This run uses the ASAP7 PDK with modified .lib files. The gates' delay, capacitance and power values were changed, so the results differ from those of the original ASAP7. The other PDK files (.lef, .gds, wire RC) are unchanged.

File: config.mk
export PLATFORM = asap7
export DESIGN_NAME = lcd_sequencer_flat
export DESIGN_NICKNAME = d
export VERILOG_FILES = /design/src/rtl/lcd_sequencer_if.sv /design/src/rtl/lcd_sequencer.sv /design/src/flat_wrapper.sv
export SDC_FILE = /design/constraint.sdc
export NUM_CORES = 1
export LEC_CHECK = 0
export ABC_CLOCK_PERIOD_IN_PS = 240
export BUFFER_PORTS_ARGS = -buffer_cell BUFx4_ASAP7_75t_R
export CAP_MARGIN = 20
export CORE_AREA = 1 1 25.6 44.1
export CORNER = TC
export CTS_CLUSTER_DIAMETER = 15
export DETAILED_ROUTE_END_ITERATION = 8
export DIE_AREA = 0 0 26.6 45.1
export PLACE_DENSITY = 0.42
export SLEW_MARGIN = 20
export SYNTH_ARGS = -nofsm -noshare
export SYNTH_HDL_FRONTEND = slang
export SYNTH_SLANG_ARGS = --single-unit
export TC_NLDM_LIB_FILES = /design/modified/asap7sc7p5t_AO_RVT_TT_nldm_211120.lib /design/modified/asap7sc7p5t_INVBUF_RVT_TT_nldm_220122.lib /design/modified/asap7sc7p5t_OA_RVT_TT_nldm_211120.lib /design/modified/asap7sc7p5t_SIMPLE_RVT_TT_nldm_211120.lib /design/modified/asap7sc7p5t_SEQ_RVT_TT_nldm_220123.lib
File: constraint.sdc
# times in ps, capacitances in fF
create_clock -name iCLK -period 240 [get_ports iCLK]
set_clock_uncertainty 10 [all_clocks]
set_input_delay 36 -clock iCLK [delete_from_list [all_inputs] [get_ports iCLK]]
set_output_delay 36 -clock iCLK [all_outputs]
set_load 2 [all_outputs]
File: src/rtl/lcd_sequencer_if.sv
// Byte-write handshake between lcd_sequencer (master) and the character-LCD
// write controller (slave).
interface lcd_sequencer_if;
  logic [7:0] lcdData;
  logic       lcdRs;
  logic       lcdStart;
  logic       lcdReset;
  logic       lcdDone;

  modport master (output lcdData, output lcdRs, output lcdStart, output lcdReset, input lcdDone);
  modport slave  (input lcdData, input lcdRs, input lcdStart, input lcdReset, output lcdDone);
endinterface

File: src/rtl/lcd_sequencer.sv
// HD44780 init sequencer and 2x16 repaint engine driving a one-byte-per-handshake
// LCD write controller from a host-written 32-byte character buffer.
module lcd_sequencer #(
  parameter int PWR_WAIT = 16,
  parameter int CMD_WAIT = 4,
  parameter int CLR_WAIT = 8,
  parameter int TIMEOUT  = 64
) (
  input  logic            iCLK,
  input  logic            iRST,
  input  logic            iWR,
  input  logic [4:0]      iADDR,
  input  logic [7:0]      iWDATA,
  input  logic            iRefresh,
  output logic            oBusy,
  output logic            oReady,
  output logic            oError,
  lcd_sequencer_if.master lcd
);

  localparam logic [2:0] RST_LCD = 3'd0;
  localparam logic [2:0] PWR     = 3'd1;
  localparam logic [2:0] LOAD    = 3'd2;
  localparam logic [2:0] START   = 3'd3;
  localparam logic [2:0] ACK_LO  = 3'd4;
  localparam logic [2:0] ACK_HI  = 3'd5;
  localparam logic [2:0] GAP     = 3'd6;
  localparam logic [2:0] IDLE    = 3'd7;

  logic [2:0]  state;
  logic [5:0]  step;
  logic [15:0] waitCnt;
  logic        pending;
  logic [7:0]  dataQ;
  logic        rsQ;
  logic [7:0]  charBuf [32];

  logic [5:0]  loadStep;
  logic [4:0]  line1Idx;
  logic [4:0]  line2Idx;
  logic [7:0]  loadData;
  logic        loadRs;
  logic [15:0] gapLast;
  logic        ackExpired;

  // The character buffer is writable every cycle regardless of what the FSM is doing.
  always_ff @(posedge iCLK) begin
    if (iRST) begin
      for (int i = 0; i < 32; i++) charBuf[i] <= 8'h20;
    end else if (iWR) begin
      charBuf[iADDR] <= iWDATA;
    end
  end

  // Byte for the step about to enter LOAD; it is latched on that transition so the
  // bus holds still until GAP exits, and a same-cycle write is seen only next time.
  always_comb begin
    case (state)
      PWR:     loadStep = 6'd0;
      IDLE:    loadStep = 6'd4;
      default: loadStep = step + 6'd1;
    endcase
  end

  assign line1Idx = 5'(loadStep - 6'd5);
  assign line2Idx = 5'(loadStep - 6'd6);

  always_comb begin
    loadData = 8'h00;
    loadRs   = 1'b0;
    case (loadStep)
      6'd0:  loadData = 8'h38;
      6'd1:  loadData = 8'h0C;
      6'd2:  loadData = 8'h01;
      6'd3:  loadData = 8'h06;
      6'd4:  loadData = 8'h80;
      6'd21: loadData = 8'hC0;
      default: begin
        loadRs   = 1'b1;
        loadData = (loadStep < 6'd21) ? charBuf[line1Idx] : charBuf[line2Idx];
      end
    endcase
  end

  assign gapLast    = (step == 6'd2) ? 16'(CLR_WAIT - 1) : 16'(CMD_WAIT - 1);
  assign ackExpired = (waitCnt == 16'(TIMEOUT - 1));

  // Main sequencer; waitCnt is zeroed on every transition so each phase counts from 0.
  always_ff @(posedge iCLK) begin
    if (iRST) begin
      state   <= RST_LCD;
      step    <= 6'd0;
      waitCnt <= 16'd0;
      pending <= 1'b0;
      oReady  <= 1'b0;
      oError  <= 1'b0;
      dataQ   <= 8'h00;
      rsQ     <= 1'b0;
    end else begin
      if (iRefresh && state != IDLE) pending <= 1'b1;
      case (state)
        RST_LCD: begin
          state   <= PWR;
          waitCnt <= 16'd0;
        end
        PWR: begin
          if (waitCnt == 16'(PWR_WAIT - 1)) begin
            state   <= LOAD;
            step    <= 6'd0;
            waitCnt <= 16'd0;
            dataQ   <= loadData;
            rsQ     <= loadRs;
          end else begin
            waitCnt <= waitCnt + 16'd1;
          end
        end
        LOAD: state <= START;
        START: begin
          state   <= ACK_LO;
          waitCnt <= 16'd0;
        end
        ACK_LO: begin
          if (!lcd.lcdDone) begin
            state   <= ACK_HI;
            waitCnt <= 16'd0;
          end else if (ackExpired) begin
            state   <= RST_LCD;
            waitCnt <= 16'd0;
            oError  <= 1'b1;
            oReady  <= 1'b0;
          end else begin
            waitCnt <= waitCnt + 16'd1;
          end
        end
        ACK_HI: begin
          if (lcd.lcdDone) begin
            state   <= GAP;
            waitCnt <= 16'd0;
          end else if (ackExpired) begin
            state   <= RST_LCD;
            waitCnt <= 16'd0;
            oError  <= 1'b1;
            oReady  <= 1'b0;
          end else begin
            waitCnt <= waitCnt + 16'd1;
          end
        end
        GAP: begin
          if (waitCnt == gapLast) begin
            waitCnt <= 16'd0;
            if (step == 6'd3) begin
              oReady <= 1'b1;
              state  <= IDLE;
            end else if (step == 6'd37) begin
              state <= IDLE;
            end else begin
              step  <= step + 6'd1;
              state <= LOAD;
              dataQ <= loadData;
              rsQ   <= loadRs;
            end
          end else begin
            waitCnt <= waitCnt + 16'd1;
          end
        end
        IDLE: begin
          if (pending || iRefresh) begin
            pending <= 1'b0;
            step    <= 6'd4;
            state   <= LOAD;
            dataQ   <= loadData;
            rsQ     <= loadRs;
          end
        end
        default: state <= RST_LCD;
      endcase
    end
  end

  assign oBusy        = (state != IDLE);
  assign lcd.lcdData  = dataQ;
  assign lcd.lcdRs    = rsQ;
  assign lcd.lcdStart = (state == START) || (state == ACK_LO) || (state == ACK_HI);
  assign lcd.lcdReset = (state == RST_LCD);

endmodule

File: src/flat_wrapper.sv
// flat-port wrapper written by rule: the top's interface ports become plain ports
module lcd_sequencer_flat 
#(
  parameter int PWR_WAIT = 16,
  parameter int CMD_WAIT = 4,
  parameter int CLR_WAIT = 8,
  parameter int TIMEOUT  = 64
)
  (iCLK, iRST, iWR, iADDR, iWDATA, iRefresh, oBusy, oReady, oError, lcd_lcdData, lcd_lcdRs, lcd_lcdStart, lcd_lcdReset, lcd_lcdDone);
  lcd_sequencer_if lcd_i ();
  input  logic iCLK;
  input  logic iRST;
  input  logic iWR;
  input  logic [4:0] iADDR;
  input  logic [7:0] iWDATA;
  input  logic iRefresh;
  output logic oBusy;
  output logic oReady;
  output logic oError;
  output wire logic [$bits(lcd_i.lcdData)-1:0] lcd_lcdData;
  output wire logic [$bits(lcd_i.lcdRs)-1:0] lcd_lcdRs;
  output wire logic [$bits(lcd_i.lcdStart)-1:0] lcd_lcdStart;
  output wire logic [$bits(lcd_i.lcdReset)-1:0] lcd_lcdReset;
  input wire logic [$bits(lcd_i.lcdDone)-1:0] lcd_lcdDone;
  assign lcd_lcdData = lcd_i.lcdData;
  assign lcd_lcdRs = lcd_i.lcdRs;
  assign lcd_lcdStart = lcd_i.lcdStart;
  assign lcd_lcdReset = lcd_i.lcdReset;
  assign lcd_i.lcdDone = lcd_lcdDone;
  lcd_sequencer #(.PWR_WAIT(PWR_WAIT), .CMD_WAIT(CMD_WAIT), .CLR_WAIT(CLR_WAIT), .TIMEOUT(TIMEOUT)) u_core (.iCLK(iCLK), .iRST(iRST), .iWR(iWR), .iADDR(iADDR), .iWDATA(iWDATA), .iRefresh(iRefresh), .oBusy(oBusy), .oReady(oReady), .oError(oError), .lcd(lcd_i));
endmodule
File: asap7_excerpts/config.mk
# From asap7/config.mk (excerpt)
# The design's config.mk overrides what is set with ?=.
export DONT_USE_CELLS          = *x1p*_ASAP7* *xp*_ASAP7*
export DONT_USE_CELLS          += SDF* ICG*
export IO_PLACER_H             ?= M4
export IO_PLACER_V             ?= M5
export PLACE_DENSITY ?= 0.60
export MIN_ROUTING_LAYER       ?= M2
export MIN_CLK_ROUTING_LAYER   ?= M4
export MAX_ROUTING_LAYER       ?= M7
File: asap7_excerpts/tech.lef
# From asap7/lef/asap7_tech_1x_201209.lef (excerpt)
LAYER M1
  TYPE ROUTING ;
  DIRECTION VERTICAL ;
  PITCH 0.036 ;
  WIDTH 0.018 ;
END M1
LAYER M2
  TYPE ROUTING ;
  DIRECTION HORIZONTAL ;
  WIDTH 0.018 ;
  PITCH 0.045 0.036 ;
END M2
LAYER M3
  TYPE ROUTING ;
  DIRECTION VERTICAL ;
  PITCH 0.036 ;
  WIDTH 0.018 ;
END M3
LAYER M4
  TYPE ROUTING ;
  DIRECTION HORIZONTAL ;
  PITCH 0.048 ;
  WIDTH 0.024 ;
END M4
LAYER M5
  TYPE ROUTING ;
  DIRECTION VERTICAL ;
  PITCH 0.048 ;
  WIDTH 0.024 ;
END M5
LAYER M6
  TYPE ROUTING ;
  DIRECTION HORIZONTAL ;
  PITCH 0.064 ;
  WIDTH 0.032 ;
END M6
LAYER M7
  TYPE ROUTING ;
  DIRECTION VERTICAL ;
  PITCH 0.064 ;
  WIDTH 0.032 ;
  TYPE ROUTING ;
  DIRECTION VERTICAL ;
END M7
# From asap7/lef/asap7sc7p5t_28_R_1x_220121a.lef (excerpt)
SITE asap7sc7p5t
  CLASS CORE ;
  SIZE 0.054 BY 0.270 ;
END asap7sc7p5t
File: asap7_excerpts/setRC.tcl
# From asap7/setRC.tcl (excerpt)
# Resistance in kohm and capacitance in fF, per um of wire. Final timing uses extracted values instead.
set_layer_rc -layer M2 -resistance 4.62311E-02 -capacitance 1.84542E-01
set_layer_rc -layer M3 -resistance 3.63251E-02 -capacitance 1.53955E-01
set_layer_rc -layer M4 -resistance 2.03083E-02 -capacitance 1.89434E-01
set_layer_rc -layer M5 -resistance 1.93005E-02 -capacitance 1.71593E-01
set_layer_rc -layer M6 -resistance 1.18619E-02 -capacitance 1.76146E-01
set_layer_rc -layer M7 -resistance 1.25311E-02 -capacitance 1.47030E-01
set_wire_rc -signal -resistance 3.23151E-02 -capacitance 1.73323E-01
set_wire_rc -clock -resistance 5.13971E-02 -capacitance 1.44549E-01
File: asap7_excerpts/modified/cells.lib
/* modified .lib: these are not the original PDK's values */
/* Excerpt of the modified library that the flow read. It holds, for a selection of cell families,
   the type with the most instances after synthesis of the first run. Some cells of the worst setup
   path after synthesis of the first run are included. Some of that path's arcs have their delay
   table, with only the index points near the path's slews and loads. Where several tables fit an
   arc's edges, the slowest sets its delay; tables that set no delay on this path are left out. The
   other tables are samples, cut to their first index points. All files have the units and
   conditions of the first. Other cells, attributes and tables are omitted. */
/* /design/modified/asap7sc7p5t_AO_RVT_TT_nldm_211120.lib (modified) */
library (asap7sc7p5t_AO_RVT_TT_nldm_211120) {
  delay_model : table_lookup;
  capacitive_load_unit (1,ff);
  leakage_power_unit : "1pW";
  time_unit : "1ps";
  voltage_unit : "1V";
  nom_voltage : 0.7;
  lu_table_template (delay_template_7x7_x1) {
    variable_1 : input_net_transition;
    variable_2 : total_output_net_capacitance;
  }
  cell (AO21x1_ASAP7_75t_R) {
    area : 0.08748;
    leakage_power () {
      value : 126.186;
    }
    pin (Y) {
      direction : output;
      function : "(A1 * A2) + (B)";
      timing () {
        related_pin : "B";
        timing_sense : positive_unate;
        timing_type : combinational;
        when : "(!A1 * A2)";
        cell_fall (delay_template_7x7_x1) {
          index_1 ("10, 20, 40");
          index_2 ("0.72, 1.44");
          values ( \
            "16.985, 19.3346", \
            "18.9554, 21.2894", \
            "22.2851, 24.6978" \
          );
        }
      }
    }
    pin (A1) {
      direction : input;
      capacitance : 0.539344;
      rise_capacitance : 0.539344;
      fall_capacitance : 0.531055;
    }
    pin (A2) {
      direction : input;
      capacitance : 0.552919;
      rise_capacitance : 0.552919;
      fall_capacitance : 0.552522;
    }
    pin (B) {
      direction : input;
      capacitance : 0.553615;
      rise_capacitance : 0.547575;
      fall_capacitance : 0.553615;
    }
  }
}
/* /design/modified/asap7sc7p5t_INVBUF_RVT_TT_nldm_220122.lib (modified) */
library (asap7sc7p5t_INVBUF_RVT_TT_nldm_211120) {
  lu_table_template (delay_template_7x7_x1) {
    variable_1 : input_net_transition;
    variable_2 : total_output_net_capacitance;
  }
  power_lut_template (power_template_7x7_x1) {
    variable_1 : input_transition_time;
    variable_2 : total_output_net_capacitance;
  }
  cell (BUFx2_ASAP7_75t_R) {
    area : 0.0729;
    leakage_power () {
      value : 133.697;
    }
    pin (Y) {
      direction : output;
      function : "A";
      internal_power () {
        related_pin : "A";
        rise_power (power_template_7x7_x1) {
          index_1 ("5, 10, 20");
          index_2 ("1.44, 2.88, 5.76");
          values ( \
            "0.185959, 0.194851, 0.202882", \
            "0.182058, 0.190213, 0.199307", \
            "0.17394, 0.179146, 0.184985" \
          );
        }
      }
    }
    pin (A) {
      direction : input;
      capacitance : 0.609078;
      rise_capacitance : 0.609078;
      fall_capacitance : 0.609022;
    }
  }
  cell (BUFx3_ASAP7_75t_R) {
    area : 0.08748;
    pin (Y) {
      direction : output;
      function : "A";
      timing () {
        related_pin : "A";
        timing_sense : positive_unate;
        timing_type : combinational;
        cell_fall (delay_template_7x7_x1) {
          index_1 ("5, 10");
          index_2 ("2.88, 5.76, 11.52, 23.04");
          values ( \
            "9.99935, 11.9915, 15.516, 22.2413", \
            "10.9002, 12.8915, 16.428, 23.1576" \
          );
        }
      }
    }
    pin (A) {
      direction : input;
      capacitance : 0.717733;
      rise_capacitance : 0.717733;
      fall_capacitance : 0.717705;
    }
  }
  cell (INVx1_ASAP7_75t_R) {
    area : 0.04374;
    leakage_power () {
      value : 56.2747;
    }
    pin (Y) {
      direction : output;
      function : "!A";
      timing () {
        related_pin : "A";
        timing_sense : negative_unate;
        timing_type : combinational;
        cell_rise (delay_template_7x7_x1) {
          index_1 ("5, 10");
          index_2 ("0.72, 1.44, 2.88");
          values ( \
            "3.79893, 5.41269, 8.56653", \
            "4.78465, 6.38875, 9.5221" \
          );
        }
      }
    }
    pin (A) {
      direction : input;
      capacitance : 0.700519;
      rise_capacitance : 0.700519;
      fall_capacitance : 0.700201;
    }
  }
}
/* /design/modified/asap7sc7p5t_OA_RVT_TT_nldm_211120.lib (modified) */
library (asap7sc7p5t_OA_RVT_TT_nldm_211120) {
  lu_table_template (delay_template_7x7_x1) {
    variable_1 : input_net_transition;
    variable_2 : total_output_net_capacitance;
  }
  power_lut_template (power_template_7x7_x1) {
    variable_1 : input_transition_time;
    variable_2 : total_output_net_capacitance;
  }
  cell (OA21x2_ASAP7_75t_R) {
    area : 0.10206;
    leakage_power () {
      value : 195.604;
    }
    pin (Y) {
      direction : output;
      function : "(A1 * B) + (A2 * B)";
      timing () {
        related_pin : "A1";
        timing_sense : positive_unate;
        timing_type : combinational;
        cell_rise (delay_template_7x7_x1) {
          index_1 ("5, 10, 20");
          index_2 ("1.44, 2.88");
          values ( \
            "14.3037, 16.8046", \
            "15.3351, 17.8343", \
            "17.5799, 20.0412" \
          );
        }
      }
      internal_power () {
        related_pin : "B";
        when : "(!A1 * A2)";
        rise_power (power_template_7x7_x1) {
          index_1 ("5, 10, 20");
          index_2 ("1.44, 2.88");
          values ( \
            "0.176781, 0.185324", \
            "0.173012, 0.181298", \
            "0.168753, 0.172589" \
          );
        }
      }
    }
    pin (A1) {
      direction : input;
      capacitance : 0.599059;
      rise_capacitance : 0.590917;
      fall_capacitance : 0.599059;
    }
    pin (A2) {
      direction : input;
      capacitance : 0.631682;
      rise_capacitance : 0.630638;
      fall_capacitance : 0.631682;
    }
    pin (B) {
      direction : input;
      capacitance : 0.618466;
      rise_capacitance : 0.618466;
      fall_capacitance : 0.61032;
    }
  }
}
/* /design/modified/asap7sc7p5t_SIMPLE_RVT_TT_nldm_211120.lib (modified) */
library (asap7sc7p5t_SIMPLE_RVT_TT_nldm_211120) {
  lu_table_template (delay_template_7x7_x1) {
    variable_1 : input_net_transition;
    variable_2 : total_output_net_capacitance;
  }
  cell (AND2x2_ASAP7_75t_R) {
    area : 0.08748;
    leakage_power () {
      value : 185.735;
    }
    pin (Y) {
      direction : output;
      function : "(A * B)";
      timing () {
        related_pin : "B";
        timing_sense : positive_unate;
        timing_type : combinational;
        cell_rise (delay_template_7x7_x1) {
          index_1 ("5, 10");
          index_2 ("1.44, 2.88");
          values ( \
            "14.1528, 16.7898", \
            "15.3607, 17.9926" \
          );
        }
      }
    }
    pin (A) {
      direction : input;
      capacitance : 0.531659;
      rise_capacitance : 0.531659;
      fall_capacitance : 0.517113;
    }
    pin (B) {
      direction : input;
      capacitance : 0.578954;
      rise_capacitance : 0.578627;
      fall_capacitance : 0.578954;
    }
  }
  cell (NAND2x1_ASAP7_75t_R) {
    area : 0.08748;
    leakage_power () {
      value : 194.332;
    }
    pin (Y) {
      direction : output;
      function : "(!A) + (!B)";
      timing () {
        related_pin : "A";
        timing_sense : negative_unate;
        timing_type : combinational;
        cell_rise (delay_template_7x7_x1) {
          index_1 ("5, 10, 20");
          index_2 ("0.72, 1.44");
          values ( \
            "6.33003, 8.13819", \
            "7.37642, 9.24394", \
            "9.60793, 11.4402" \
          );
        }
      }
    }
    pin (A) {
      direction : input;
      capacitance : 1.38626;
      rise_capacitance : 1.38626;
      fall_capacitance : 1.33556;
    }
    pin (B) {
      direction : input;
      capacitance : 1.38646;
      rise_capacitance : 1.38438;
      fall_capacitance : 1.38646;
    }
  }
  cell (NOR2x1_ASAP7_75t_R) {
    area : 0.08748;
    leakage_power () {
      value : 95.1928;
    }
    pin (Y) {
      direction : output;
      function : "(!A * !B)";
      timing () {
        related_pin : "A";
        timing_sense : negative_unate;
        timing_type : combinational;
        cell_rise (delay_template_7x7_x1) {
          index_1 ("5, 10, 20");
          index_2 ("0.72, 1.44, 2.88");
          values ( \
            "7.12204, 9.27502, 13.5164", \
            "8.27587, 10.4459, 14.7093", \
            "10.1078, 12.5224, 16.8088" \
          );
        }
      }
    }
    pin (A) {
      direction : input;
      capacitance : 0.951292;
      rise_capacitance : 0.915556;
      fall_capacitance : 0.951292;
    }
    pin (B) {
      direction : input;
      capacitance : 0.966321;
      rise_capacitance : 0.966321;
      fall_capacitance : 0.963974;
    }
  }
  cell (OR2x2_ASAP7_75t_R) {
    area : 0.08748;
    pin (Y) {
      direction : output;
      function : "(A) + (B)";
      timing () {
        related_pin : "B";
        timing_sense : positive_unate;
        timing_type : combinational;
        cell_fall (delay_template_7x7_x1) {
          index_1 ("20, 40");
          index_2 ("1.44, 2.88, 5.76, 11.52");
          values ( \
            "22.9502, 25.8267, 30.6141, 39.0524", \
            "27.9435, 30.8632, 35.6749, 44.1336" \
          );
        }
      }
    }
    pin (A) {
      direction : input;
      capacitance : 0.648598;
      rise_capacitance : 0.634186;
      fall_capacitance : 0.648598;
    }
    pin (B) {
      direction : input;
      capacitance : 0.666578;
      rise_capacitance : 0.666578;
      fall_capacitance : 0.665036;
    }
  }
  cell (OR3x1_ASAP7_75t_R) {
    area : 0.08748;
    leakage_power () {
      value : 178.804;
    }
    pin (Y) {
      direction : output;
      function : "(A) + (B) + (C)";
    }
    pin (A) {
      direction : input;
      capacitance : 0.757132;
      rise_capacitance : 0.757132;
      fall_capacitance : 0.754447;
    }
    pin (B) {
      direction : input;
      capacitance : 0.707919;
      rise_capacitance : 0.693431;
      fall_capacitance : 0.707919;
    }
    pin (C) {
      direction : input;
      capacitance : 0.708285;
      rise_capacitance : 0.692445;
      fall_capacitance : 0.708285;
    }
  }
  cell (XOR2x2_ASAP7_75t_R) {
    area : 0.16038;
    leakage_power () {
      value : 459.446;
    }
    pin (Y) {
      direction : output;
      function : "(A * !B) + (!A * B)";
      timing () {
        related_pin : "B";
        timing_sense : negative_unate;
        timing_type : combinational;
        when : "A";
        cell_rise (delay_template_7x7_x1) {
          index_1 ("20, 40");
          index_2 ("1.44, 2.88, 5.76");
          values ( \
            "23.7758, 26.1636, 30.2644", \
            "27.4779, 29.9071, 34.0053" \
          );
        }
      }
    }
    pin (A) {
      direction : input;
      capacitance : 1.2155;
      rise_capacitance : 1.10767;
      fall_capacitance : 1.2155;
    }
    pin (B) {
      direction : input;
      capacitance : 1.28308;
      rise_capacitance : 1.28308;
      fall_capacitance : 1.27292;
    }
  }
}
/* /design/modified/asap7sc7p5t_SEQ_RVT_TT_nldm_220123.lib (modified) */
library (asap7sc7p5t_SEQ_RVT_TT_nldm_220123) {
  lu_table_template (delay_template_7x7) {
    variable_1 : input_net_transition;
    variable_2 : total_output_net_capacitance;
  }
  power_lut_template (passive_power_template_7x1) {
    variable_1 : input_transition_time;
  }
  cell (DFFHQNx1_ASAP7_75t_R) {
    area : 0.2916;
    leakage_power () {
      value : 362.984;
    }
    pin (QN) {
      direction : output;
      function : "IQN";
      timing () {
        related_pin : "CLK";
        timing_sense : non_unate;
        timing_type : rising_edge;
        cell_fall (delay_template_7x7) {
          index_1 ("5, 10");
          index_2 ("2.88, 5.76");
          values ( \
            "38.3142, 46.3913", \
            "39.444, 47.5214" \
          );
        }
      }
    }
    pin (CLK) {
      direction : input;
      capacitance : 0.541199;
      rise_capacitance : 0.540892;
      fall_capacitance : 0.541199;
      internal_power () {
        when : "(!D * !QN)";
        fall_power (passive_power_template_7x1) {
          index_1 ("5, 10, 20");
          values ( \
            "0.70582, 0.701598, 0.694342" \
          );
        }
      }
    }
    pin (D) {
      direction : input;
      capacitance : 0.637057;
      rise_capacitance : 0.637057;
      fall_capacitance : 0.633505;
    }
    ff (IQN,IQNN) {
      clocked_on : "CLK";
      next_state : "!D";
    }
  }
}
# results with the modified .lib
== Yosys cells after proc, flatten, opt, wreduce, memory -nomap -nowiden ==
Memory sizes are Yosys's and may differ from the RTL's.
Index checks and enable logic that the tools add are counted.

* Register bits: 37
* Latch bits: 0
* Bits in writable memories: 256
* ROM bits: 0
* Memories: 1

* Add/subtract/negate cells: 4
* Multipliers: 0
* Div/mod/pow operators: 0
* Order comparisons: 1
* Equal/unequal tests: 27
* Shift-type cells: 0
* Multiplexer cells: 59
* Bitwise gates (word level): 0
* Reductions and logical operators: 17

{| class="wikitable"
|+ Memories
! memory !! depth !! bits a word !! rd ports !! clocked after memory_dff !! write ports !! line !! RTL
|-
| u_core.charBuf || 32 || 8 || 2 || 0 || 32 || lcd_sequencer.sv:36 || <nowiki>logic [7:0] charBuf [32];</nowiki>
|}

{| class="wikitable"
|+ Operator list
! cell !! number
|-
| 16-bit 2-to-1 mux || 5
|-
| 16-bit one-hot mux with 5 select lines || 1
|-
| 8-bit 2-to-1 mux || 7
|-
| 8-bit one-hot mux with 6 select lines || 1
|-
| 6-bit 2-to-1 mux || 5
|-
| 3-bit 2-to-1 mux || 9
|-
| 6-bit by 2-bit equality test with 1-bit output (second input constant) || 4
|-
| 3-bit one-hot mux with 8 select lines || 1
|-
| 8-bit one-hot mux with 3 select lines || 1
|-
| 1-bit 2-to-1 mux || 23
|-
| 6-bit one-hot mux with 3 select lines || 1
|-
| 16-bit by 1-bit adder with 16-bit output (second input constant) || 1
|-
| 16-bit equality test || 1
|-
| 16-bit by 4-bit equality test with 1-bit output (second input constant) || 1
|-
| 16-bit by 6-bit equality test with 1-bit output (second input constant) || 1
|-
| 3-bit equality test (second input constant) || 4
|-
| 6-bit one-hot mux with 2 select lines || 1
|-
| 5-bit by 3-bit subtractor with 5-bit output (second input constant) || 2
|-
| 2-bit by 1-bit != test with 1-bit output (second input constant) || 4
|-
| 2-bit != test (second input constant) || 4
|-
| 8-bit OR reduction || 1
|-
| 6-bit by 1-bit adder with 6-bit output (second input constant) || 1
|-
| 3-bit by 2-bit equality test with 1-bit output (second input constant) || 2
|-
| 6-bit by 1-bit equality test with 1-bit output (second input constant) || 1
|-
| 21 further kinds || 26
|}

== Longest topological paths before layout ==
Gate-level depths: netlist of the first run.
An unclocked memory read counts as a cell.

* Depth after elaboration: 10
* Depth in mapped cells: 13

== Worst setup path before layout of the first run ==
Ideal clock, no wire load.

* Kind: flip-flop to flip-flop
* Start point: register u_core.waitCnt[0]
* End point: register u_core.waitCnt[14]
* Library setup time: 8.6 ps
* Data arrival time: 259.3 ps
* Setup slack: -37.9 ps
* Stages on the path, launching flop included: 9
* Buffers on the path: 1
* Clock period less this slack: 277.9 ps
* Path through: DFFHQNx1 -> OR4x1 -> AO21x1 -> BUFx3 -> OR5x1 -> OR2x2 -> OR3x1 -> XOR2x2 -> AND2x2

* Longest elaborated chain between the ends: 4

{| class="wikitable"
|+ RTL lines
! element !! line !! RTL
|-
| from (decl) || lcd_sequencer.sv:32 || <nowiki>logic [15:0] waitCnt;</nowiki>
|-
| from (signal assigned) || lcd_sequencer.sv:114 || <nowiki>waitCnt <= waitCnt + 16'd1;</nowiki>
|-
| from (signal assigned) || lcd_sequencer.sv:132 || <nowiki>waitCnt <= waitCnt + 16'd1;</nowiki>
|-
| from (signal assigned) || lcd_sequencer.sv:145 || <nowiki>waitCnt <= waitCnt + 16'd1;</nowiki>
|-
| 16-bit by 1-bit adder with 16-bit output / 16-bit by 6-bit equality test with 1-bit output (equally long branches) || - ||
|-
| 16-bit 2-to-1 mux || lcd_sequencer.sv:126, lcd_sequencer.sv:139 ||
|-
| 16-bit 2-to-1 mux (on tied branches) || lcd_sequencer.sv:123, lcd_sequencer.sv:136 ||
|-
| 16-bit one-hot mux with 5 select lines * || lcd_sequencer.sv:101 || <nowiki>case (state)</nowiki>
|}

Every way passes the cells marked *; elsewhere a longest branch is shown, timed or not.
A chain may end at the register's enable or synchronous reset.

== Worst setup path after layout of the first run ==
* Start point: register u_core.state[2]
* End point: register u_core.dataQ[6] (netlist: u_core.lcd.lcdData[6])

* Longest elaborated chain between the ends: 10

{| class="wikitable"
|+ RTL lines
! element !! line !! RTL
|-
| from (decl) || lcd_sequencer.sv:30 || <nowiki>logic [2:0] state;</nowiki>
|-
| from (signal assigned) || lcd_sequencer.sv:91 || <nowiki>state <= RST_LCD;</nowiki>
|-
| from (signal assigned) || lcd_sequencer.sv:103 || <nowiki>state <= PWR;</nowiki>
|-
| from (signal assigned) || lcd_sequencer.sv:108 || <nowiki>state <= LOAD;</nowiki>
|-
| 3-bit equality test / 3-bit by 1-bit equality test with 1-bit output (equally long branches) || lcd_sequencer.sv:58, lcd_sequencer.sv:101 ||
|-
| 6-bit one-hot mux with 2 select lines || lcd_sequencer.sv:58 || <nowiki>case (state)</nowiki>
|-
| 5-bit by 3-bit subtractor with 5-bit output (on tied branches) || lcd_sequencer.sv:66, lcd_sequencer.sv:65 ||
|-
| memory 32 x 8 bit || - ||
|-
| 8-bit 2-to-1 mux || lcd_sequencer.sv:80 || <nowiki>loadData = (loadStep < 6'd21) ? charBuf[line1Idx] : charBuf[line2Idx];</nowiki>
|-
| 8-bit one-hot mux with 6 select lines || lcd_sequencer.sv:71 || <nowiki>case (loadStep)</nowiki>
|-
| 8-bit 2-to-1 mux || lcd_sequencer.sv:154 || <nowiki>end else if (step == 6'd37) begin</nowiki>
|-
| 8-bit 2-to-1 mux || lcd_sequencer.sv:151 || <nowiki>if (step == 6'd3) begin</nowiki>
|-
| 8-bit 2-to-1 mux || lcd_sequencer.sv:149 || <nowiki>if (waitCnt == gapLast) begin</nowiki>
|-
| 8-bit one-hot mux with 3 select lines || lcd_sequencer.sv:101 ||
|-
| to (signal assigned) || lcd_sequencer.sv:111 || <nowiki>dataQ <= loadData;</nowiki>
|-
| to (signal assigned) || lcd_sequencer.sv:159 || <nowiki>dataQ <= loadData;</nowiki>
|-
| to (signal assigned) || lcd_sequencer.sv:171 || <nowiki>dataQ <= loadData;</nowiki>
|-
| to (decl) || lcd_sequencer.sv:34 || <nowiki>logic [7:0] dataQ;</nowiki>
|}

Parallel ways exist; a longest one is shown, timed or not. The select of a mux whose other input is x is not followed.

== Cells and area after synthesis of the first run, for the excerpt's cell types ==
{| class="wikitable"
|+ Instances and area
! library cell !! number !! area (um2)
|-
| DFFHQNx1 || 293 || 85.439
|-
| OA21x2 || 266 || 27.148
|-
| BUFx2 || 210 || 15.309
|-
| AND2x2 || 171 || 14.959
|-
| AO21x1 || 160 || 13.997
|-
| INVx1 || 121 || 5.293
|-
| NAND2x1 || 108 || 9.448
|-
| OR3x1 || 69 || 6.036
|-
| NOR2x1 || 22 || 1.925
|-
| OR2x2 || 20 || 1.750
|-
| XOR2x2 || 8 || 1.283
|-
| BUFx3 || 4 || 0.350
|-
| other types (26) || 644 || 78.368
|-
| total || 2,096 || 261.303
|}

== Slew, load and delay along the worst setup path after synthesis of the first run ==
Ideal clock, no wire load.

* Kind: flip-flop to flip-flop
* Launch clock arrival: 0.0 ps

{| class="wikitable"
|+ Arc by arc
! library cell !! arc !! edges !! input slew (ps) !! fanout !! load (fF) !! arc delay (ps)
|-
| DFFHQNx1 || CLK to QN || rise to fall || 0.0 || 5 || 4.67 || 42.2
|-
| OR4x1 || A to Y || fall to fall || 30.1 || 3 || 2.21 || 38.1
|-
| AO21x1 || B to Y || fall to fall || 20.5 || 1 || 0.72 || 19.0
|-
| BUFx3 || A to Y || fall to fall || 7.7 || 7 || 5.79 || 12.5
|-
| OR5x1 || D to Y || fall to fall || 9.3 || 3 || 2.65 || 47.3
|-
| OR2x2 || B to Y || fall to fall || 25.1 || 4 || 3.61 || 28.3
|-
| OR3x1 || C to Y || fall to fall || 15.6 || 4 || 3.61 || 35.6
|-
| XOR2x2 || B to Y || fall to rise || 25.9 || 1 || 0.58 || 23.4
|-
| AND2x2 || B to Y || rise to rise || 5.9 || 1 || 0.64 || 12.9
|}

* Data arrival time: 259.3 ps
* Required time: 221.4 ps
* Setup slack: -37.9 ps

# results with the modified .lib
==> out/results.txt, run 1 <==
Fillers = 4773
crit path time final = 269 ps
main combinational cell family by area after synthesis = compound AO/OA/AOI/OAI gates
initial core utilization = 24.8%
fmax = 3720 MHz
R2R Path End = u_core.lcd.lcdData[6]
synthesized cell area = 261 µm²
hold_sp = iRefresh
Overall Power = 7330 µW
setup violators final = 16
M4 wire len = 565 µm
R2R depth = 11
Core Box Area = 1050 µm²
Remaining Overflow, GRT = 0
Hold EP = u_core.pending
slack of the worst reg-to-reg path = -29 ps
final core utilization = 29.2%
Unique masters post-synth = 38
violated checks = setup timing
CTS tree = done
max-cap violations = 0
Avg WL per Cell = 3.97 µm
syn_nets = 2114
Yosys top cell area share = 32.7%
M2 wire length = 3290 µm
DRC errors left = 0
CP cell instances = BUFx3 -> XNOR2x2 -> AO21x2 -> BUFx6f -> BUFx12f -> AO221x1 -> OA211x2 -> OR3x1 -> AND4x1 -> OR5x1 -> OAI22x1
Place WS = -31.4 ps
num rows = 159
Synth area leader = DFFHQNx1
Pre-antenna DRT Iters = 4
maximum clock insertion buffer count = 3
CTS Buf Count = 16
share of layout cells above drive strength 1 = 46.5%
I/O pin count = 32
H-Tree Level Count = 1
Synth Warn # = 1
uppermost layer routed = M5
Mapped Cells = 2096
Port-buffer cells = 31
Worst VDD drop = 0.00751 V
syn avg cell area = 0.125 µm²
antenna cell count = 0
worst r2r src = u_core.state[2]
Arr. time, crit path = 292 ps
Via density = 8.36
CP top delay family = simple AND/OR/NAND/NOR gates
sequential share of the synthesized area = 32.7%
gpl congestion = 0.668
final hold violation count = 0
clock slew at reported path FFs = 12 ps
Worst slew margin = 14.3%
die area = 1200 µm²
status = finished, violations left
clock root buffer = BUFx16f
Post-Route WL = 10500 µm
highest-delay cell along the critical path = OR5x1
Simple-Gate Fraction of Synth Area = 19.2%
via count = 22.1k
post-route setup slack = -28.5 ps
power density over the cells = 23800 nW/µm²
worst-path fanout max = 7
CP peak stage delay = 37 ps
post-route clock period utilization = 112%
largest net degree at the start of global routing = 77
most common cell in the netlist = DFFHQNx1
die width = 26.6 µm
CP Class = reg2reg
number of global-route vias before repair = 19.2k
fin. max-slew vios = 0
synth cell count leaders = 293 x DFFHQNx1, 266 x OA21x2, 214 x OAI21x1
dominant synthesized flop cell = DFFHQNx1
compound-gate portion of the synthesized area = 39.2%
Die H = 45.1 µm
All-Layer GR Usage = 10.1%
xor/xnor share of the synthesized area = 0.859%
hold_buf cts = 0
Adder-Cell Fraction of Synth Area = 0%
ranking of synthesized cells by area = DFFHQNx1 33%, OA21x2 10%, OAI21x1 9.6%, BUFx2 5.9%, AND2x2 5.7%
DP HPWL = 8150 µm
CP startpoint kind = register
worst path buffer plus inverter count = 3
WP depth = 11
Critical Path RT = 263 ps
DR iter-0 viols = 530
Final nets = 2335
ys async rst share = 0%
ANT nets after route = 0
Sink Count = 293
Worst-Skew Late Latency = 47 ps
RSZ-0062 raised after global routing = true
Yosys reg bits = 293
Leak = 0.429 µW
worst min-delay path class = in2reg
Worst-Margin Slew = 274 ps
global-route wire length before repair = 14100 µm
Setup crit end kind = register
Min-Delay Path Depth = 2
P&R area growth vs syn = 17.8%
routed length on M3 = 6040 µm
==> what timing repair did <==
action / in CTS / in global routing
setup endpoints to repair: 19 / 20
pin swaps: 28 / 70
cloned: 0 / 3
resized for setup: 34 / 39
endpoints found under the hold margin: 0 / 0
setup buffers: 14 / 30
==> state kept, by name, summed over array words and instances, names as in the netlist <==
name / count
u_core.step: 6
u_core.waitCnt: 16
u_core.oReady: 1
u_core.state: 3
u_core.lcd.lcdData: 8
u_core.pending: 1
u_core.lcd.lcdRs: 1
u_core.oError: 1
u_core.charBuf: 256
==> cell type report <==
class | count | area, µm² | share of cell area, %
Multi-Input combinational cell | 1468 | 156 | 50.7
Sequential cell | 293 | 85.5 | 27.8
Timing Repair Buffer | 417 | 42.4 | 13.8
Tap cell | 318 | 9.27 | 3.01
Clock buffer | 21 | 8.05 | 2.61
Inverter | 121 | 5.45 | 1.77
Clock inverter | 7 | 1.17 | 0.379
==> power breakdown <==
part / total, µW / leakage (µW) / internal, µW / switching [µW]
logic: 3940 / 0.314 / 2100 / 1840
clock network: 1470 / 0.0138 / 840 / 627
registers: 1930 / 0.101 / 1890 / 37.8
==> worst max path at each step <==
stage                            from               endpoint
floorplan           u_core.waitCnt[0]     u_core.waitCnt[14]
global placement       u_core.step[0]  u_core.lcd.lcdData[1]
detailed placement    u_core.state[1]  u_core.lcd.lcdData[1]
CTS                   u_core.state[2]  u_core.lcd.lcdData[3]
global route          u_core.state[2]  u_core.lcd.lcdData[2]
finish                u_core.state[2]  u_core.lcd.lcdData[6]
==> stage by stage <==
| step | hold WS [ps] | area, µm² | instances | setup TNS, ps |
|---|---|---|---|---|
| 2_1_floorplan | 31.3 | 262 | 2096 | -212 |
| 3_3_place_gp | 32.3 | 292 | 2573 | -397 |
| 3_5_place_dp | 32.5 | 292 | 2573 | -400 |
| 4_1_cts | 2.64 | 303 | 2614 | -267 |
| 5_1_grt | 5.02 | 308 | 2645 | -380 |
| 6_report | 9.68 | 308 | 2645 | -291 |
==> cell families (layout without fill, tap and decap cells) <==
group                     count (synthesis)  in the layout
xor gates and xnor gates                 14             14
DFF                                     293            293
AOI/OAI and AO/OA                       908            908
and+or+nand+nor                         546            546
buffers and inverters                   335            566
==> layout by cell type (no fill, tap or decap), types with 20 or more instances in the layout <==
master / count
AND2x2: 162
AND3x1: 60
OA21x2: 266
BUFx3: 300
BUFx4: 32
INVx1: 116
OR4x1: 39
NAND2x1: 104
AO221x1: 55
DFFHQNx1: 292
AO21x1: 156
OA211x2: 101
OR3x1: 69
OR2x2: 20
OAI21x1: 214
AND4x1: 30
NOR2x1: 21
BUFx6f: 67
==> routing by layer <==
metal  vias up  track usage (%)
M4         195             1.20
M7           -                0
M1        7991                -
M6           0                0
M3        1171             24.9
M2       12700             18.4
M5           0             3.71
No activity file was read; power rests on OpenSTA's default activity.
==> run 2: changes to the inputs <==
--- a/config.mk
+++ b/config.mk
@@ -6,5 +6,5 @@
 export NUM_CORES = 1
 export LEC_CHECK = 0
-export ABC_CLOCK_PERIOD_IN_PS = 240
+export ABC_CLOCK_PERIOD_IN_PS = 242
 export BUFFER_PORTS_ARGS = -buffer_cell BUFx4_ASAP7_75t_R
 export CAP_MARGIN = 20
@@ -14,4 +14,5 @@
 export DETAILED_ROUTE_END_ITERATION = 8
 export DIE_AREA = 0 0 26.6 45.1
+export MAX_ROUTING_LAYER = M5
 export PLACE_DENSITY = 0.42
 export SLEW_MARGIN = 20
==> constraint.sdc (replaced) <==
# times in ps, capacitances in fF
create_clock -name iCLK -period 242 [get_ports iCLK]
set_clock_uncertainty 10 [all_clocks]
set_input_delay 0 -clock iCLK [delete_from_list [all_inputs] [get_ports iCLK]]
set_output_delay 0 -clock iCLK [all_outputs]
set_load 2 [all_outputs]
# results with the modified .lib
==> run 2 against run 1 <==
Compared with the run above:
- the run still ends with setup timing unresolved
- first-iteration DRC count fell by 3.6%
- clock-buffer cell count did not move
- combinational power rose by 5%
- worst hold slack got worse by 5.6 ps
- core utilization rose by 0.52 points
- non-clock buffer count rose by 55
- routed wire length rose by 2.1%
- cell count rose by 2.0%
- clock power fell by 3%
- maximum frequency fell by 2.6%
- sequential share of layout area fell by 0.49 points
- critical endpoint is now u_core.lcd.lcdData[7]
==> out/results.txt, run 2 (same netlist as run 1, synthesis figures left out) <==
All-Layer GR Usage = 13.5% (was 10.1%)
Clock power frac = 19.1% (was 20.0%)
worst r2r src = u_core.state[1] (was u_core.state[2])
post-route setup slack = -33.6 ps (was -28.5 ps)
CP peak stage delay = 36 ps (was 37 ps)
placed inst area = 292 µm² (about the same)
power density over the cells = 23900 nW/µm² (was 23800 nW/µm²)
Finished Cell Area = 313 µm² (was 308 µm²)
Sw Share = 33.9% (was 34.2%)
Die H = 45.1 µm (unchanged)
gpl congestion = 0.747 (was 0.668)
Critical Path RT = 273 ps (was 263 ps)
Arr. time, crit path = 307 ps (was 292 ps)
die width = 26.6 µm (unchanged)
RSZ-0062 raised after global routing = true (unchanged)
Port-buffer cells = 31 (unchanged)
Worst slew margin = 55.2% (was 14.3%)
die area = 1200 µm² (unchanged)
register area = 85.5 µm² (unchanged)
most common cell after layout, fill and taps aside = BUFx3 (unchanged)
setup TNS = -317 ps (was -291 ps)
H-Tree Level Count = 1 (unchanged)
Worst VDD drop = 0.00726 V (was 0.00751 V)
slack of the worst reg-to-reg path = -34 ps (was -29 ps)
register share of total power = 25.6% (was 26.3%)
CP top delay family = compound AO/OA/AOI/OAI gates (was simple AND/OR/NAND/NOR gates)
DR iter-0 viols = 511 (was 530)
CTS tree = done (unchanged)
Worst-Margin Slew = 143 ps (was 274 ps)
CTS Buf Count = 16 (unchanged)
Avg WL per Cell = 3.97 µm (about the same)
via count = 22.4k (was 22.1k)
setup violators final = 16 (unchanged)
final core utilization = 29.7% (was 29.2%)
worst-path fanout max = 7 (unchanged)
post-route clock period utilization = 114% (was 112%)
Worst Setup EP = u_core.lcd.lcdData[7] (was u_core.lcd.lcdData[6])
status = finished, violations left (unchanged)
number of global-route vias before repair = 19.6k (was 19.2k)
Fin Hold WS = 4.10 ps (was 9.68 ps)
ANT nets after route = 0 (unchanged)
DP HPWL = 8080 µm (was 8150 µm)
P&R area growth vs syn = 19.9% (was 17.8%)
fin cells = 2698 (was 2645)
Biggest register = u_core.charBuf (unchanged)
R2R depth = 11 (unchanged)
fmax = 3630 MHz (was 3720 MHz)
Via density = 8.30 (was 8.36)
final hold violation count = 0 (unchanged)
max-cap violations = 0 (unchanged)
share of layout cells above drive strength 1 = 47.8% (was 46.5%)
P_sw = 2540 µW (was 2510 µW)
Remaining Overflow, GRT = 0 (unchanged)
Final nets = 2390 (was 2335)
clock root buffer = BUFx16f (unchanged)
antenna cell count = 0 (unchanged)
Worst-Skew Late Latency = 46 ps (was 47 ps)
Leak = 0.437 µW (was 0.429 µW)
Setup crit end kind = register (unchanged)
Crit. Startpoint = u_core.state[1] (was u_core.state[2])
worst min-delay path class = in2reg (unchanged)
I/O pin count = 32 (unchanged)
Int Power = 4940 µW (was 4820 µW)
worst path buffer plus inverter count = 3 (unchanged)
global-route wire length before repair = 14400 µm (was 14100 µm)
R2R Path End = u_core.lcd.lcdData[7] (was u_core.lcd.lcdData[6])
most frequent cells in the layout = 295 x BUFx3, 292 x DFFHQNx1, 266 x OA21x2 (was 300 x BUFx3, 292 x DFFHQNx1, 266 x OA21x2)
maximum clock insertion buffer count = 3 (unchanged)
WP depth = 11 (unchanged)
dpl cells = 2571 (was 2573)
clock slew at reported path FFs = 13 ps (was 12 ps)
Fillers = 4818 (was 4773)
max reg flops = 256 (unchanged)
Pre-antenna DRT Iters = 5 (was 4)
largest net degree at the start of global routing = 62 (was 77)
crit path time final = 276 ps (was 269 ps)
Sink Count = 293 (unchanged)
initial core utilization = 24.8% (unchanged)
multi-input logic area = 156 µm² (about the same)
DRC errors left = 0 (unchanged)
highest-delay cell along the critical path = DFFHQNx1 (was OR5x1)
violated checks = setup timing (unchanged)
CP startpoint kind = register (unchanged)
fin. max-slew vios = 0 (unchanged)
Post-Route WL = 10700 µm (was 10500 µm)
Core Box Area = 1050 µm² (unchanged)
combinational group share of total power = 55.3% (was 53.7%)
CP Class = reg2reg (unchanged)
CP cell instances = BUFx3 -> XOR2x2 -> OA21x2 -> BUFx6f -> BUFx6f -> OA211x2 -> OR4x1 -> AO33x2 -> OA211x2 -> OR4x1 -> OA21x2 (was BUFx3 -> XNOR2x2 -> AO21x2 -> BUFx6f -> BUFx12f -> AO221x1 -> OA211x2 -> OR3x1 -> AND4x1 -> OR5x1 -> OAI22x1)
num rows = 159 (unchanged)
[run 2: cell types whose count changed in the layout (fill, tap and decap cells not counted), sizes merged]
cell / before / now
BUF: 438 / 493
INV: 126 / 124
[run 2: layout make-up]
type | count | area share (%)
clock buffer | 21 | 2.55
multi-input combinational | 1468 | 49.9
timing repair buffer | 472 | 15.3
clock inverter | 5 | 0.284
sequential | 293 | 27.3
tap | 318 | 2.96
inverter | 121 | 1.73
[run 2: power groups by stage]
stage	Combinational, µW	Clock [µW]	Sequential [µW]
global route	4220	1480	1910
CTS	3930	1440	1920
finish	4140	1430	1910
detailed placement	3670	0	1960
floorplan	2550	0	1950
global placement	3670	0	1960
[run 2: worst min path at each step]
stage / depth (start not counted) / startpoint / to
final: 4 / iWDATA[6] / u_core.charBuf[19][6]
after CTS: 6 / lcd_lcdDone / u_core.oReady
after floorplan: 1 / iWDATA[1] / u_core.charBuf[12][1]
after detailed placement: 2 / iRefresh / u_core.pending
after global placement: 2 / iRefresh / u_core.pending
after global routing: 6 / iRefresh / u_core.pending
[run 2: metrics by stage]
stage / worst slack, ps / power [µW]
6_report: -33.6 / 7480
5_1_grt: -37.4 / 7600
2_1_floorplan: -34.5 / 4500
3_5_place_dp: -36.8 / 5630
3_3_place_gp: -40.5 / 5630
4_1_cts: -30.3 / 7280
[run 2: repair_timing]
item / CTS / global route
setup buffers: 27 / 31
pin swaps: 62 / 71
endpoints found under the setup margin: 20 / 19
resized for setup: 55 / 44
hold buffers: 45 / 0
gates cloned: 2 / 1
endpoints found under the hold margin: 250 / 0
[run 2: tightest hold or removal path: stages]
cell and delay [ps]:
BUFx2 8, BUFx2 8, BUFx4 16, OA21x2 21
[run 2: per-layer routing]
layer,global-route usage (%),vias up,wire (µm)
M7,-,-,0
M6,-,0,0
M5,4.14,0,658
M4,0.971,187,569
M3,25.2,1198,6090
M2,19.2,12900,3390
M1,-,8100,-
